--- src/rtl/mem_access_unit_pkg.sv ---
// rtl/mem_access_unit_pkg.sv - shared types and constants for the memory-access stage
//
// Package riscv_pkg:
//   XLEN           data/address width (32 only)
//   F3_*           load/store funct3 encodings
//   mem_state_t    memory-access FSM states
package riscv_pkg;

  localparam int XLEN = 32;

  localparam logic [2:0] F3_B  = 3'b000;
  localparam logic [2:0] F3_H  = 3'b001;
  localparam logic [2:0] F3_W  = 3'b010;
  localparam logic [2:0] F3_BU = 3'b100;
  localparam logic [2:0] F3_HU = 3'b101;

  typedef enum logic [1:0] {IDLE, REQ, WAIT, DONE} mem_state_t;

endpackage

--- src/rtl/mem_access_unit_if.sv ---
// rtl/mem_access_unit_if.sv - data-memory request/grant/response bus
//
// master: the memory-access unit (drives request, write controls, address, data)
// slave : the data memory (drives grant, read-valid, read data)
interface mem_access_unit_if;

  logic                       dmem_req;
  logic                       dmem_we;
  logic [riscv_pkg::XLEN-1:0] dmem_addr;
  logic [riscv_pkg::XLEN-1:0] dmem_wdata;
  logic [3:0]                 dmem_wstrb;
  logic                       dmem_gnt;
  logic                       dmem_rvalid;
  logic [riscv_pkg::XLEN-1:0] dmem_rdata;

  modport master (
    output dmem_req, dmem_we, dmem_addr, dmem_wdata, dmem_wstrb,
    input  dmem_gnt, dmem_rvalid, dmem_rdata
  );

  modport slave (
    input  dmem_req, dmem_we, dmem_addr, dmem_wdata, dmem_wstrb,
    output dmem_gnt, dmem_rvalid, dmem_rdata
  );

endinterface

--- src/rtl/mem_access_unit_load_formatter.sv ---
// rtl/mem_access_unit_load_formatter.sv - load data lane selection and extension
//
// Ports:
//   rdata   in   raw 32-bit word from data memory
//   funct3  in   load size/sign
//   offset  in   byte offset within the word
//   data    out  extended load result
module load_formatter
  import riscv_pkg::*;
(
  input  logic [XLEN-1:0] rdata,
  input  logic [2:0]      funct3,
  input  logic [1:0]      offset,
  output logic [XLEN-1:0] data
);

  logic [7:0]  byte_sel;
  logic [15:0] half_sel;

  always_comb begin
    byte_sel = rdata[{offset, 3'b000} +: 8];
    // Halfword lane uses only offset[1]; offset[0] is ignored.
    half_sel = rdata[{offset[1], 4'b0000} +: 16];
    case (funct3)
      F3_B:    data = {{24{byte_sel[7]}}, byte_sel};
      F3_BU:   data = {24'h0, byte_sel};
      F3_H:    data = {{16{half_sel[15]}}, half_sel};
      F3_HU:   data = {16'h0, half_sel};
      F3_W:    data = rdata;
      default: data = rdata;
    endcase
  end

endmodule

--- src/rtl/mem_access_unit.sv ---
// rtl/mem_access_unit.sv - RISC-V memory-access stage with bus FSM and pipeline stall
//
// Optional feature macro: MEM_MISALIGN_TRAP_EN (adds misalign_o, suppresses
// misaligned accesses instead of truncating the low address bits).
//
// Ports:
//   clk, rst_n                      clock, async active-low reset
//   valid_in .. regWrite_in         EX/MEM slot contents
//   dmem                            data-memory bus (master side)
//   mem_rd_data_out                 registered formatted load data
//   data_out                        ALU result pass-through
//   mem_rd_addr_out, memToReg_out,
//   regWrite_out                    writeback control pass-through
//   stall_o                         pipeline freeze while an access is in flight
//   misalign_o                      misaligned-access pulse (macro builds only)
module mem_access_unit
  import riscv_pkg::*;
(
  input  logic                 clk,
  input  logic                 rst_n,
  input  logic                 valid_in,
  input  logic [XLEN-1:0]      alu_result_in,
  input  logic [XLEN-1:0]      store_data_in,
  input  logic [2:0]           funct3_in,
  input  logic                 memRead_in,
  input  logic                 memWrite_in,
  input  logic [4:0]           rd_addr_in,
  input  logic                 memToReg_in,
  input  logic                 regWrite_in,
  mem_access_unit_if.master    dmem,
  output logic [XLEN-1:0]      mem_rd_data_out,
  output logic [XLEN-1:0]      data_out,
  output logic [4:0]           mem_rd_addr_out,
  output logic                 memToReg_out,
  output logic                 regWrite_out,
`ifdef MEM_MISALIGN_TRAP_EN
  output logic                 misalign_o,
`endif
  output logic                 stall_o
);

  mem_state_t      state_q, state_d;
  logic            req_q, req_d;
  logic            we_q, we_d;
  logic [XLEN-1:0] addr_q, addr_d;
  logic [XLEN-1:0] wdata_q, wdata_d;
  logic [3:0]      wstrb_q, wstrb_d;
  logic [XLEN-1:0] rd_data_q, rd_data_d;

  logic [1:0]      b;
  logic            access;
  logic            misaligned;
  logic            go;
  logic [XLEN-1:0] st_wdata;
  logic [3:0]      st_wstrb;
  logic [XLEN-1:0] fmt_data;

  assign b      = alu_result_in[1:0];
  assign access = valid_in & (memRead_in | memWrite_in);

`ifdef MEM_MISALIGN_TRAP_EN
  always_comb begin
    misaligned = 1'b0;
    if (access) begin
      case (funct3_in)
        F3_B:    misaligned = 1'b0;
        F3_H:    misaligned = b[0];
        // Load-only encodings; as a store funct3 they fall back to SW.
        F3_BU:   misaligned = memWrite_in ? (b != 2'b00) : 1'b0;
        F3_HU:   misaligned = memWrite_in ? (b != 2'b00) : b[0];
        default: misaligned = (b != 2'b00);
      endcase
    end
  end
  assign misalign_o = misaligned & (state_q == IDLE);
`else
  assign misaligned = 1'b0;
`endif

  // A trapped access never reaches the bus and never stalls.
  assign go = access & ~misaligned;

  always_comb begin
    case (funct3_in)
      F3_B: begin
        st_wstrb = 4'b0001 << b;
        st_wdata = {4{store_data_in[7:0]}};
      end
      F3_H: begin
        st_wstrb = 4'b0011 << {b[1], 1'b0};
        st_wdata = {2{store_data_in[15:0]}};
      end
      default: begin
        st_wstrb = 4'b1111;
        st_wdata = store_data_in;
      end
    endcase
  end

  load_formatter u_load_formatter (
    .rdata  (dmem.dmem_rdata),
    .funct3 (funct3_in),
    .offset (b),
    .data   (fmt_data)
  );

  always_comb begin
    state_d   = state_q;
    req_d     = req_q;
    we_d      = we_q;
    addr_d    = addr_q;
    wdata_d   = wdata_q;
    wstrb_d   = wstrb_q;
    rd_data_d = rd_data_q;
    case (state_q)
      IDLE: begin
        if (go) begin
          req_d   = 1'b1;
          we_d    = memWrite_in;
          addr_d  = {alu_result_in[XLEN-1:2], 2'b00};
          wdata_d = st_wdata;
          wstrb_d = memWrite_in ? st_wstrb : 4'b0000;
          state_d = REQ;
        end
      end
      REQ: begin
        if (dmem.dmem_gnt) begin
          req_d   = 1'b0;
          state_d = we_q ? DONE : WAIT;
        end
      end
      WAIT: begin
        if (dmem.dmem_rvalid) begin
          rd_data_d = fmt_data;
          state_d   = DONE;
        end
      end
      DONE: state_d = IDLE;
      default: state_d = IDLE;
    endcase
  end

  always_ff @(posedge clk or negedge rst_n) begin
    if (!rst_n) begin
      state_q   <= IDLE;
      req_q     <= 1'b0;
      we_q      <= 1'b0;
      addr_q    <= '0;
      wdata_q   <= '0;
      wstrb_q   <= 4'b0000;
      rd_data_q <= '0;
    end else begin
      state_q   <= state_d;
      req_q     <= req_d;
      we_q      <= we_d;
      addr_q    <= addr_d;
      wdata_q   <= wdata_d;
      wstrb_q   <= wstrb_d;
      rd_data_q <= rd_data_d;
    end
  end

  assign dmem.dmem_req   = req_q;
  assign dmem.dmem_we    = we_q;
  assign dmem.dmem_addr  = addr_q;
  assign dmem.dmem_wdata = wdata_q;
  assign dmem.dmem_wstrb = wstrb_q;

  assign mem_rd_data_out = rd_data_q;
  assign data_out        = alu_result_in;
  assign mem_rd_addr_out = rd_addr_in;
  assign memToReg_out    = memToReg_in;
  assign regWrite_out    = regWrite_in & ~misaligned;
  // DONE releases the stall so MEM/WB captures on this edge.
  assign stall_o         = go & (state_q != DONE);

endmodule

--- src/flat_wrapper.sv ---
// flat-port wrapper written by rule: the top's interface ports become plain ports
module mem_access_unit_flat import riscv_pkg::*;
  (clk, rst_n, valid_in, alu_result_in, store_data_in, funct3_in, memRead_in, memWrite_in, rd_addr_in, memToReg_in, regWrite_in, mem_rd_data_out, data_out, mem_rd_addr_out, memToReg_out, regWrite_out, stall_o, dmem_dmem_req, dmem_dmem_we, dmem_dmem_addr, dmem_dmem_wdata, dmem_dmem_wstrb, dmem_dmem_gnt, dmem_dmem_rvalid, dmem_dmem_rdata);
  mem_access_unit_if dmem_i ();
  input  logic clk;
  input  logic rst_n;
  input  logic valid_in;
  input  logic [XLEN-1:0] alu_result_in;
  input  logic [XLEN-1:0] store_data_in;
  input  logic [2:0] funct3_in;
  input  logic memRead_in;
  input  logic memWrite_in;
  input  logic [4:0] rd_addr_in;
  input  logic memToReg_in;
  input  logic regWrite_in;
  output logic [XLEN-1:0] mem_rd_data_out;
  output logic [XLEN-1:0] data_out;
  output logic [4:0] mem_rd_addr_out;
  output logic memToReg_out;
  output logic regWrite_out;
  output logic stall_o;
  output wire logic [$bits(dmem_i.dmem_req)-1:0] dmem_dmem_req;
  output wire logic [$bits(dmem_i.dmem_we)-1:0] dmem_dmem_we;
  output wire logic [$bits(dmem_i.dmem_addr)-1:0] dmem_dmem_addr;
  output wire logic [$bits(dmem_i.dmem_wdata)-1:0] dmem_dmem_wdata;
  output wire logic [$bits(dmem_i.dmem_wstrb)-1:0] dmem_dmem_wstrb;
  input wire logic [$bits(dmem_i.dmem_gnt)-1:0] dmem_dmem_gnt;
  input wire logic [$bits(dmem_i.dmem_rvalid)-1:0] dmem_dmem_rvalid;
  input wire logic [$bits(dmem_i.dmem_rdata)-1:0] dmem_dmem_rdata;
  assign dmem_dmem_req = dmem_i.dmem_req;
  assign dmem_dmem_we = dmem_i.dmem_we;
  assign dmem_dmem_addr = dmem_i.dmem_addr;
  assign dmem_dmem_wdata = dmem_i.dmem_wdata;
  assign dmem_dmem_wstrb = dmem_i.dmem_wstrb;
  assign dmem_i.dmem_gnt = dmem_dmem_gnt;
  assign dmem_i.dmem_rvalid = dmem_dmem_rvalid;
  assign dmem_i.dmem_rdata = dmem_dmem_rdata;
  mem_access_unit u_core (.clk(clk), .rst_n(rst_n), .valid_in(valid_in), .alu_result_in(alu_result_in), .store_data_in(store_data_in), .funct3_in(funct3_in), .memRead_in(memRead_in), .memWrite_in(memWrite_in), .rd_addr_in(rd_addr_in), .memToReg_in(memToReg_in), .regWrite_in(regWrite_in), .dmem(dmem_i), .mem_rd_data_out(mem_rd_data_out), .data_out(data_out), .mem_rd_addr_out(mem_rd_addr_out), .memToReg_out(memToReg_out), .regWrite_out(regWrite_out), .stall_o(stall_o));
endmodule
--- config.mk ---
export PLATFORM = ihp-sg13g2
export DESIGN_NAME = mem_access_unit_flat
export DESIGN_NICKNAME = d
export VERILOG_FILES = /design/src/rtl/mem_access_unit_pkg.sv /design/src/rtl/mem_access_unit_if.sv /design/src/rtl/mem_access_unit_load_formatter.sv /design/src/rtl/mem_access_unit.sv /design/src/flat_wrapper.sv
export SDC_FILE = /design/constraint.sdc
export NUM_CORES = 1
export LEC_CHECK = 0
export BUFFER_PORTS_ARGS = -buffer_cell sg13g2_buf_1
export CORE_MARGIN = 18
export CORE_UTILIZATION = 50
export DETAILED_ROUTE_END_ITERATION = 16
export PLACE_DENSITY_LB_ADDON = 0.12
export SYNTH_ARGS = -nofsm -noshare
export SYNTH_HDL_FRONTEND = slang
export SYNTH_SLANG_ARGS = --single-unit
--- constraint.sdc ---
create_clock -name clk -period 1.2 [get_ports clk]
set_input_delay 0.24 -clock clk [delete_from_list [all_inputs] [get_ports clk]]
set_output_delay 0.24 -clock clk [all_outputs]
set_load 0.02 [all_outputs]
==> impl.org, run 1 <==
** Detailed routing
- Overall routed net length :: 23.6 mm
- Once detail routing completed, the nets flagged for antenna violations numbered 0.
- Number of remaining DRC errors :: 0
- Via count :: 4764
- After detailed routing, the average wire length per cell comes to 29.1 um.
- Number of detailed-route iterations in the first pass :: 4
- Via/cell ratio :: 5.87
- The first routing iteration left 365 violations.

** Final layout
- In the final design database the tool counted 917 nets.
- The sequential cells in the finished layout cover a total of 5000 sq um.
- Post-route insts no fill :: 812
- Most frequent cells in the layout :: 291 x buf_1, 100 x dfrbpq_1, 72 x mux2_1, 57 x a21oi_1, 40 x a221oi_1
- Leaving out fill and tap cells, the most frequent cell in the layout is buf_1.
- In the final layout, the multi-input gates occupy 3880 sq um.
- Relative to the synthesized area, the layout overhead comes to 24.9%.
- Of the cells placed in the final design, the portion with a size suffix greater than 1 is 8.50%.
- Fill cell count :: 1005
- Number of inserted diodes :: 0

** GRT
- Global-route wire length before repair :: 35.1 mm
- Initial antenna violation count :: 0
- Number of global-route vias before repair :: 5066
- Entering global routing, the biggest net connects 17 pins.
- In the global route stage, overall resource usage came out at 9.90%.
- Final global-route overflow total :: 0

** Worst setup path
- At the worst endpoint, the required time is 1.36 ns.
- Of all nets on the critical path, the largest fanout is 8.
- In this design, the stage delay of the slowest critical-path cell is 0.22 ns.
- The worst setup path is launched from a flip-flop.
- The critical path is of the flip-flop to flip-flop type.
- The number of cells on the worst reg-to-reg path is 6.
- On the critical path, the stage with the largest delay is an instance of dfrbpq_2.
- Data arrival time at the worst-slack endpoint :: 1.24 ns
- The signal on the critical path passes through nand3b_1 > buf_4 > buf_4 > buf_1 > a221oi_1 > a221oi_1.
- On the critical path the largest part of the delay comes from buffers and inverters.
- In this run the critical register-to-register path is captured at u_core.mem_rd_data_out[25]$_DFFE_PN0P_.
- The critical path contains buffers and inverters numbering 3 combined.
- STA classifies the critical path endpoint as a flip-flop.
- The startpoint identified for the worst register-to-register timing path is u_core.state_q[0]$_DFFE_PN0P_.
- In this run the register-to-register setup slack is 0.12 ns.

** Run status
- The final reports fail on fanout limit.
- The run finished, with violations left.

** Die
- 255 I/O pins were placed.
- Once the floorplan was initialized, standard cells occupied 50.8% of the core.
- In this run the vertical extent of the chip is 178 um.
- The design received a total of 0 well taps at floorplan.
- The core region is 19800 sq um.
- The initialized floorplan defines 37 standard-cell rows.
- Measured along the x axis, the die boundary spans 178 um.
- Area enclosed by the die boundary :: 31600 sq um

** STA
- Hold is met by 0.125 ns.
- Pins over their fanout limit :: 1
- Hold violation total from the final report :: 0
- Worst-Margin Slew :: 0.237 ns
- Final min period :: 1.08 ns
- Worst Clk Skew :: 0.00678 ns
- Setup repair after global routing left no endpoint under its margin.
- Number of setup violations in the final report :: 0
- Setup TNS after final layout :: 0 ns
- Achievable Freq :: 0.922 GHz
- Max-slew violation total from the final report :: 0
- In this run the tightest slew margin relative to its limit is 90.6%.
- In the finished design, the share of the clock period the worst path needs comes to 90.3%.

** Hold path
- Counting instances, the worst hold path has a depth of 2.
- End point of the most critical hold path :: u_core.mem_rd_data_out[5]$_DFFE_PN0P_
- The startpoint identified for the worst hold timing path is dmem_dmem_rdata[5].
- Class of the tightest hold or removal check :: input pin to flip-flop

** Synthesis
- Flip-flop and latch count after synthesis :: 102
- Most instantiated flip-flop cell in the synthesis netlist :: dfrbpq_1
- Avg Cell Area, Syn :: 18.7 sq um
- Cells after synthesis :: 539
- For this run, the number of Yosys warnings is 1.
- Distinct cells, synth :: 27
- The synthesized netlist occupies a cell area of 10100 sq um.
- Sequential element share of the synthesized area :: 49.7%

** Clock network
- Clk sink count :: 102
- Number of buffers inserted during clock tree synthesis :: 17
- The tree is rooted in a buf_8.
- The H-tree was split into 4 levels.
- CTS tree :: done
- The clock passes through at most 2 buffers.
- For the worst-skew pair, the clock arrives at the later sink with an insertion delay of 0.30 ns.
- After clock tree synthesis, the clock-pin slew on the worst setup and hold paths is 0.03 ns.

** Run
- Max-cap violation count :: 0

** Power and ir drop
- Leak :: 539 nW
- Power spread over the standard cell area amounts to 1170 nW/um^2.
- The worst-case IR drop observed on VDD is 8.92 mV.

** Place
- Detailed placement ended at an HPWL of 19.8 mm.
- At the end of routability-driven placement, the weighted congestion stood at 0.575.
- Placed cell count :: 785
- Count of input and output buffers :: 238
-- synth_stat cells, types with 10 or more instances --
| master | n | area [sq um] |
|---|---|---|
| a21o_1 | 10 | 127 |
| a21oi_1 | 57 | 517 |
| a221oi_1 | 40 | 581 |
| a22oi_1 | 19 | 206 |
| and2_1 | 10 | 90.7 |
| buf_1 | 46 | 334 |
| buf_2 | 15 | 136 |
| buf_4 | 12 | 174 |
| buf_8 | 17 | 401 |
| dfrbpq_1 | 102 | 5000 |
| inv_1 | 16 | 87.1 |
| mux2_1 | 72 | 1310 |
| nand2_1 | 21 | 152 |
| nor2_1 | 36 | 261 |
| nor2b_1 | 36 | 327 |
| o21ai_1 | 14 | 127 |
-- metal layers --
metal | vias to the layer above | routed length [um] | global-route usage, %
Metal1 | 2493 | - | -
Metal2 | 2171 | 11700 | 23.3
Metal3 | 100 | 11400 | 16.9
Metal4 | 0 | 462 | 0
Metal5 | - | 0 | 0
-- registers in the layout (all words and copies together), names as in the netlist --
name / count
u_core.dmem.dmem_we: 1
u_core.state_q: 2
u_core.mem_rd_data_out: 32
u_core.dmem.dmem_wstrb: 4
u_core.dmem.dmem_wdata: 32
u_core.dmem.dmem_req: 1
u_core.dmem.dmem_addr: 30
-- worst max-delay path by stage --
stage | start | endpoint | slack [ns] | cells after the start
final | u_core.state_q[0]$_DFFE_PN0P_ | u_core.mem_rd_data_out[25]$_DFFE_PN0P_ | 0.12 | 6
after global routing | u_core.state_q[0]$_DFFE_PN0P_ | u_core.mem_rd_data_out[25]$_DFFE_PN0P_ | 0.03 | 6
after CTS | u_core.state_q[0]$_DFFE_PN0P_ | u_core.mem_rd_data_out[20]$_DFFE_PN0P_ | 0.05 | 6
after detailed placement | funct3_in[0] | u_core.dmem.dmem_wdata[25]$_DFFE_PN0P_ | -0.02 | 7
after global placement | funct3_in[0] | u_core.dmem.dmem_wdata[25]$_DFFE_PN0P_ | 0.01 | 7
after floorplan | funct3_in[0] | u_core.mem_rd_data_out[7]$_DFFE_PN0P_ | 0.22 | 7
-- power by group --
part / switching [W] / total, W / internal (W)
clock: 0.00103 / 0.00305 / 0.00202
sequential: 0.000552 / 0.00743 / 0.00688
combinational: 0.00241 / 0.00423 / 0.00182
total: 0.00399 / 0.0147 / 0.0107
-- repair_timing --
| item | in CTS | in global routing |
|---|---|---|
| gates resized for setup | 0 | 3 |
| hold buffers | 0 | 0 |
| setup buffers | 0 | 0 |
| endpoints found under the setup margin | 0 | 8 |
-- per-stage QoR --
step           cell area, sq um  power, W  utilization, %  setup WS (ns)
3_3_place_gp              11700    0.0117            59.3         0.0120
6_report                  12600    0.0147            63.4          0.116
3_5_place_dp              11800    0.0118            59.3        -0.0157
5_1_grt                   12600    0.0154            63.4         0.0279
2_1_floorplan             10100    0.0102               -          0.221
4_1_cts                   12600    0.0148            63.4         0.0490
-- layout make-up --
| type | count | share of cell area [%] |
|---|---|---|
| Inverter | 16 | 0.693 |
| Tie cell | 2 | 0.116 |
| Clock buffer | 17 | 5.97 |
| Clock inverter | 10 | 0.433 |
| Timing Repair Buffer | 336 | 22.1 |
| Sequential cell | 102 | 39.8 |
| Multi-Input combinational cell | 329 | 30.9 |
-- cells by family after synthesis --
| group | after synthesis | share of synthesized area (%) |
|---|---|---|
| compound gates | 141 | 15.6 |
| buf+inv | 107 | 11.7 |
| flops | 102 | 49.7 |
| mux | 73 | 13.4 |
| other cells | 1 | 0.0722 |
| simple gates | 115 | 9.54 |
(Power assumes the default switching activity.)
==> run 2, diff against run 1 <==
--- a/config.mk
+++ b/config.mk
@@ -6,7 +6,8 @@
 export NUM_CORES = 1
 export LEC_CHECK = 0
 export BUFFER_PORTS_ARGS = -buffer_cell sg13g2_buf_1
-export CORE_MARGIN = 18
+export CORE_ASPECT_RATIO = 1.4
+export CORE_MARGIN = 25
 export CORE_UTILIZATION = 50
 export DETAILED_ROUTE_END_ITERATION = 16
 export PLACE_DENSITY_LB_ADDON = 0.12
==> run 2 against run 1 <==
Against the previous run:
- wire length grew 10%
- via count grew 1.6%
- flip-flop and latch count is the same
- largest power group unchanged
- worst hold slack gained 0.0066 ns
- critical endpoint is now u_core.mem_rd_data_out[29]$_DFFE_PN0P_
- critical path type unchanged
- worst setup slack lost 0.028 ns
- the run still ends with fanout limit unresolved
- non-clock buffer count grew 8
==> impl.org, run 2 (synthesis results as in run 1) <==
** Run status
- Result of the run :: finished with violations
- Violations in the final reports :: fanout limit

** Worst setup path
- The data arrival time of the critical path is 1.25 ns (about the same).
- Worst-case reg-to-reg path depth :: 7 (+1)
- The worst setup path is launched from a flip-flop.
- R2R setup slack :: 0.09 ns (-0.03 ns)
- Reg-to-Reg End :: u_core.mem_rd_data_out[29]$_DFFE_PN0P_
- The worst setup path is captured at a flip-flop.
- In this run the critical register-to-register path is launched from u_core.state_q[1]$_DFFE_PN0P_.
- The critical path in this run is classified as flip-flop to flip-flop.
- The required time of the worst setup path was 1.33 ns (-0.03 ns).
- The peak fanout along the critical path was 8 (unchanged).

** Final layout
- From synthesis to final layout, the design area changed by 25.9%.
- The count of nets after finishing was 925 (+0.87%).
- Multi-input logic area :: 3880 sq um (unchanged)
- The share of cells above drive strength 1 is 8.29% (-0.20 points).
- Area taken by flip-flops and latches :: 5000 sq um (about the same)
- Fill cell count :: 992 (-1.3%)
- The number of antenna diodes came to 0 (unchanged).
- The library cells used most frequently in the layout, excluding fill and tap cells, are 299 x buf_1, 101 x dfrbpq_1, 72 x mux2_1, 57 x a21oi_1, 40 x a221oi_1.
- Leading cell type in the layout, fill and taps excluded :: buf_1
- Util after Layout :: 64.0% (+0.55 points)

** STA
- Max-slew violation total from the final report :: 0 (unchanged)
- Pins over their fanout limit :: 1 (unchanged)
- Relative slew slack :: 87.5% (-3.0 points)
- The transition time at the pin with the least slew margin was 0.313 ns (+0.0759 ns).
- Hold violation total from the final report :: 0 (unchanged)
- The final hold slack came to 0.132 ns (+0.00660 ns).
- The final critical-path share of the clock period came to 92.7% (+2.3 points).
- Setup repair after global routing left no endpoint under its margin.
- Number of setup violations in the final report :: 0 (unchanged)
- Worst Clk Skew :: 0.00584 ns (-0.000943 ns)
- The maximum operating frequency came to 0.899 GHz (-2.5%).
- The minimum clock period after layout is 1.11 ns (+0.0278 ns).

** Clock network
- Later-pin clock latency in the skew report :: 0.29 ns (about the same)
- Max Buffers Root-to-Sink :: 2 (unchanged)
- The clock net sink count came to 102 (unchanged).
- Number of buffers inserted during clock tree synthesis :: 17 (unchanged)
- Clk Tree Root Cell :: buf_8
- Worst-path clk slew :: 0.03 ns (about the same)
- TritonCTS built the clock tree.
- Total number of H-tree levels :: 4 (unchanged)
- The number of hold-repair buffers added at the cts stage was 0 (unchanged).

** Die
- Area enclosed by the die boundary :: 37000 sq um (+17%)
- The number of rows created at floorplan came to 44 (+19%).
- Die span in x :: 170 um (-4.5%)
- The number of tap instances was 0 (unchanged).
- Core Box Area :: 19800 sq um (about the same)
- The top-level I/O count is 255 (unchanged).
- The starting utilization of the core area is 50.8% (about the same).
- Vertical die dimension :: 218 um (+22%)

** Power and ir drop
- The leakage power is 536 nW (-0.53%).
- Peak VDD IR :: 14.0 mV (+56%)
- The total power per unit cell area is 1170 nW/um^2 (about the same).

** Hold path
- End point of the most critical hold path :: u_core.mem_rd_data_out[1]$_DFFE_PN0P_
- Class of the tightest hold or removal check :: input pin to flip-flop
- The startpoint identified for the worst hold timing path is dmem_dmem_rdata[1].
- Instance count along the most critical hold path :: 2 (unchanged)

** GRT
- Global-route total usage across every layer :: 9.30% (-0.60 points)
- The via count of the first global-routing pass was 5125 (+1.2%).
- The initial antenna violation count came to 0 (unchanged).
- Largest net degree at the start of global routing :: 17 (unchanged)
- The global-route congestion overflow total is 0 (unchanged).
- Global-route wire length before repair :: 38.2 mm (+8.6%)

** Detailed routing
- Via count :: 4840 (+1.6%)
- The routed wire length came to 26.0 mm (+10%).
- The ratio of routed vias to standard cells is 5.90 (+0.60%).
- The detailed-router iteration count before antenna repair was 4 (unchanged).
- The average wire per cell in the routed design was 31.8 um (+9.1%).
- First-iteration detailed-routing DRC count :: 261 (-28%)
- The number of DRC violations after detailed routing is 0 (unchanged).
- Count of antenna-violating nets left after detailed routing :: 0 (unchanged)

** Place
- The final weighted congestion in routability-driven placement is 0.633 (+10%).
- The total half-perimeter wirelength after legalization and detailed placement came to 22.0 mm (+11%).
- The count of input and output buffers came to 238 (unchanged).

** Run
- The max-cap violation count came to 0 (unchanged).
run 2: changes by cell type in the layout (fill, tap and decap cells not counted):
| cell | change |
|---|---|
| buf_1 | +8 |
| dfrbpq_2 | -1 |
| dfrbpq_1 | +1 |
| buf_8 | +2 |
| buf_16 | +1 |
| buf_4 | -3 |
run 2: routing by layer:
metal / track usage, % / wire length [um] / up-vias / share of wire (%)
Metal5: 0 / 0 / - / 0
Metal4: 0.637 / 861 / 0 / 3.3
Metal3: 14.8 / 12000 / 124 / 46
Metal2: 22.6 / 13200 / 2210 / 51
Metal1: - / - / 2506 / -
run 2: worst max-delay path by stage:
stage / startpoint / endpoint
final: u_core.state_q[1]$_DFFE_PN0P_ / u_core.mem_rd_data_out[29]$_DFFE_PN0P_
after global placement: funct3_in[0] / u_core.dmem.dmem_wdata[8]$_DFFE_PN0P_
after global routing: u_core.state_q[1]$_DFFE_PN0P_ / u_core.mem_rd_data_out[29]$_DFFE_PN0P_
after floorplan: funct3_in[0] / u_core.mem_rd_data_out[7]$_DFFE_PN0P_
after detailed placement: u_core.state_q[1]$_DFFE_PN0P_ / u_core.mem_rd_data_out[29]$_DFFE_PN0P_
after CTS: u_core.state_q[1]$_DFFE_PN0P_ / u_core.mem_rd_data_out[29]$_DFFE_PN0P_
run 2: layout make-up:
class | count | share of cell area, %
multi-input combinational | 329 | 30.6
timing repair buffer | 344 | 22.8
inverter | 16 | 0.688
tie | 2 | 0.115
clock buffer | 17 | 5.92
clock inverter | 10 | 0.430
sequential | 102 | 39.5
run 2: timing repair:
action | 4_1_cts | 5_1_grt
resized for setup | 1 | 2
setup endpoints to repair | 3 | 5
setup buffers | 0 | 0
run 2: worst max-delay path, stage by stage, from the launching register on:
cell and delay, ns:
dfrbpq_2 0.23, nor2b_1 0.14, and2_2 0.15, buf_8 0.09
buf_2 0.07, buf_2 0.11, nor2_1 0.05, a221oi_1 0.11
run 2: power by group:
group          internal, W  switching [W]  total, W
Sequential         0.00688       0.000543   0.00742
Combinational      0.00184        0.00253   0.00437
Clock              0.00202        0.00102   0.00304
Total               0.0107        0.00409    0.0148
run 2: stage by stage:
stage               std cells  TNS, ns  setup slack, ns  total power [W]  cell area (sq um)
floorplan                 540        0            0.221           0.0102              10100
global placement          792        0           0.0241           0.0118              11800
detailed placement        793  -0.0107         -0.00959           0.0119              11900
CTS                       820        0           0.0243           0.0150              12700
global route              820        0           0.0189           0.0155              12700
finish                    820        0           0.0880           0.0148              12700
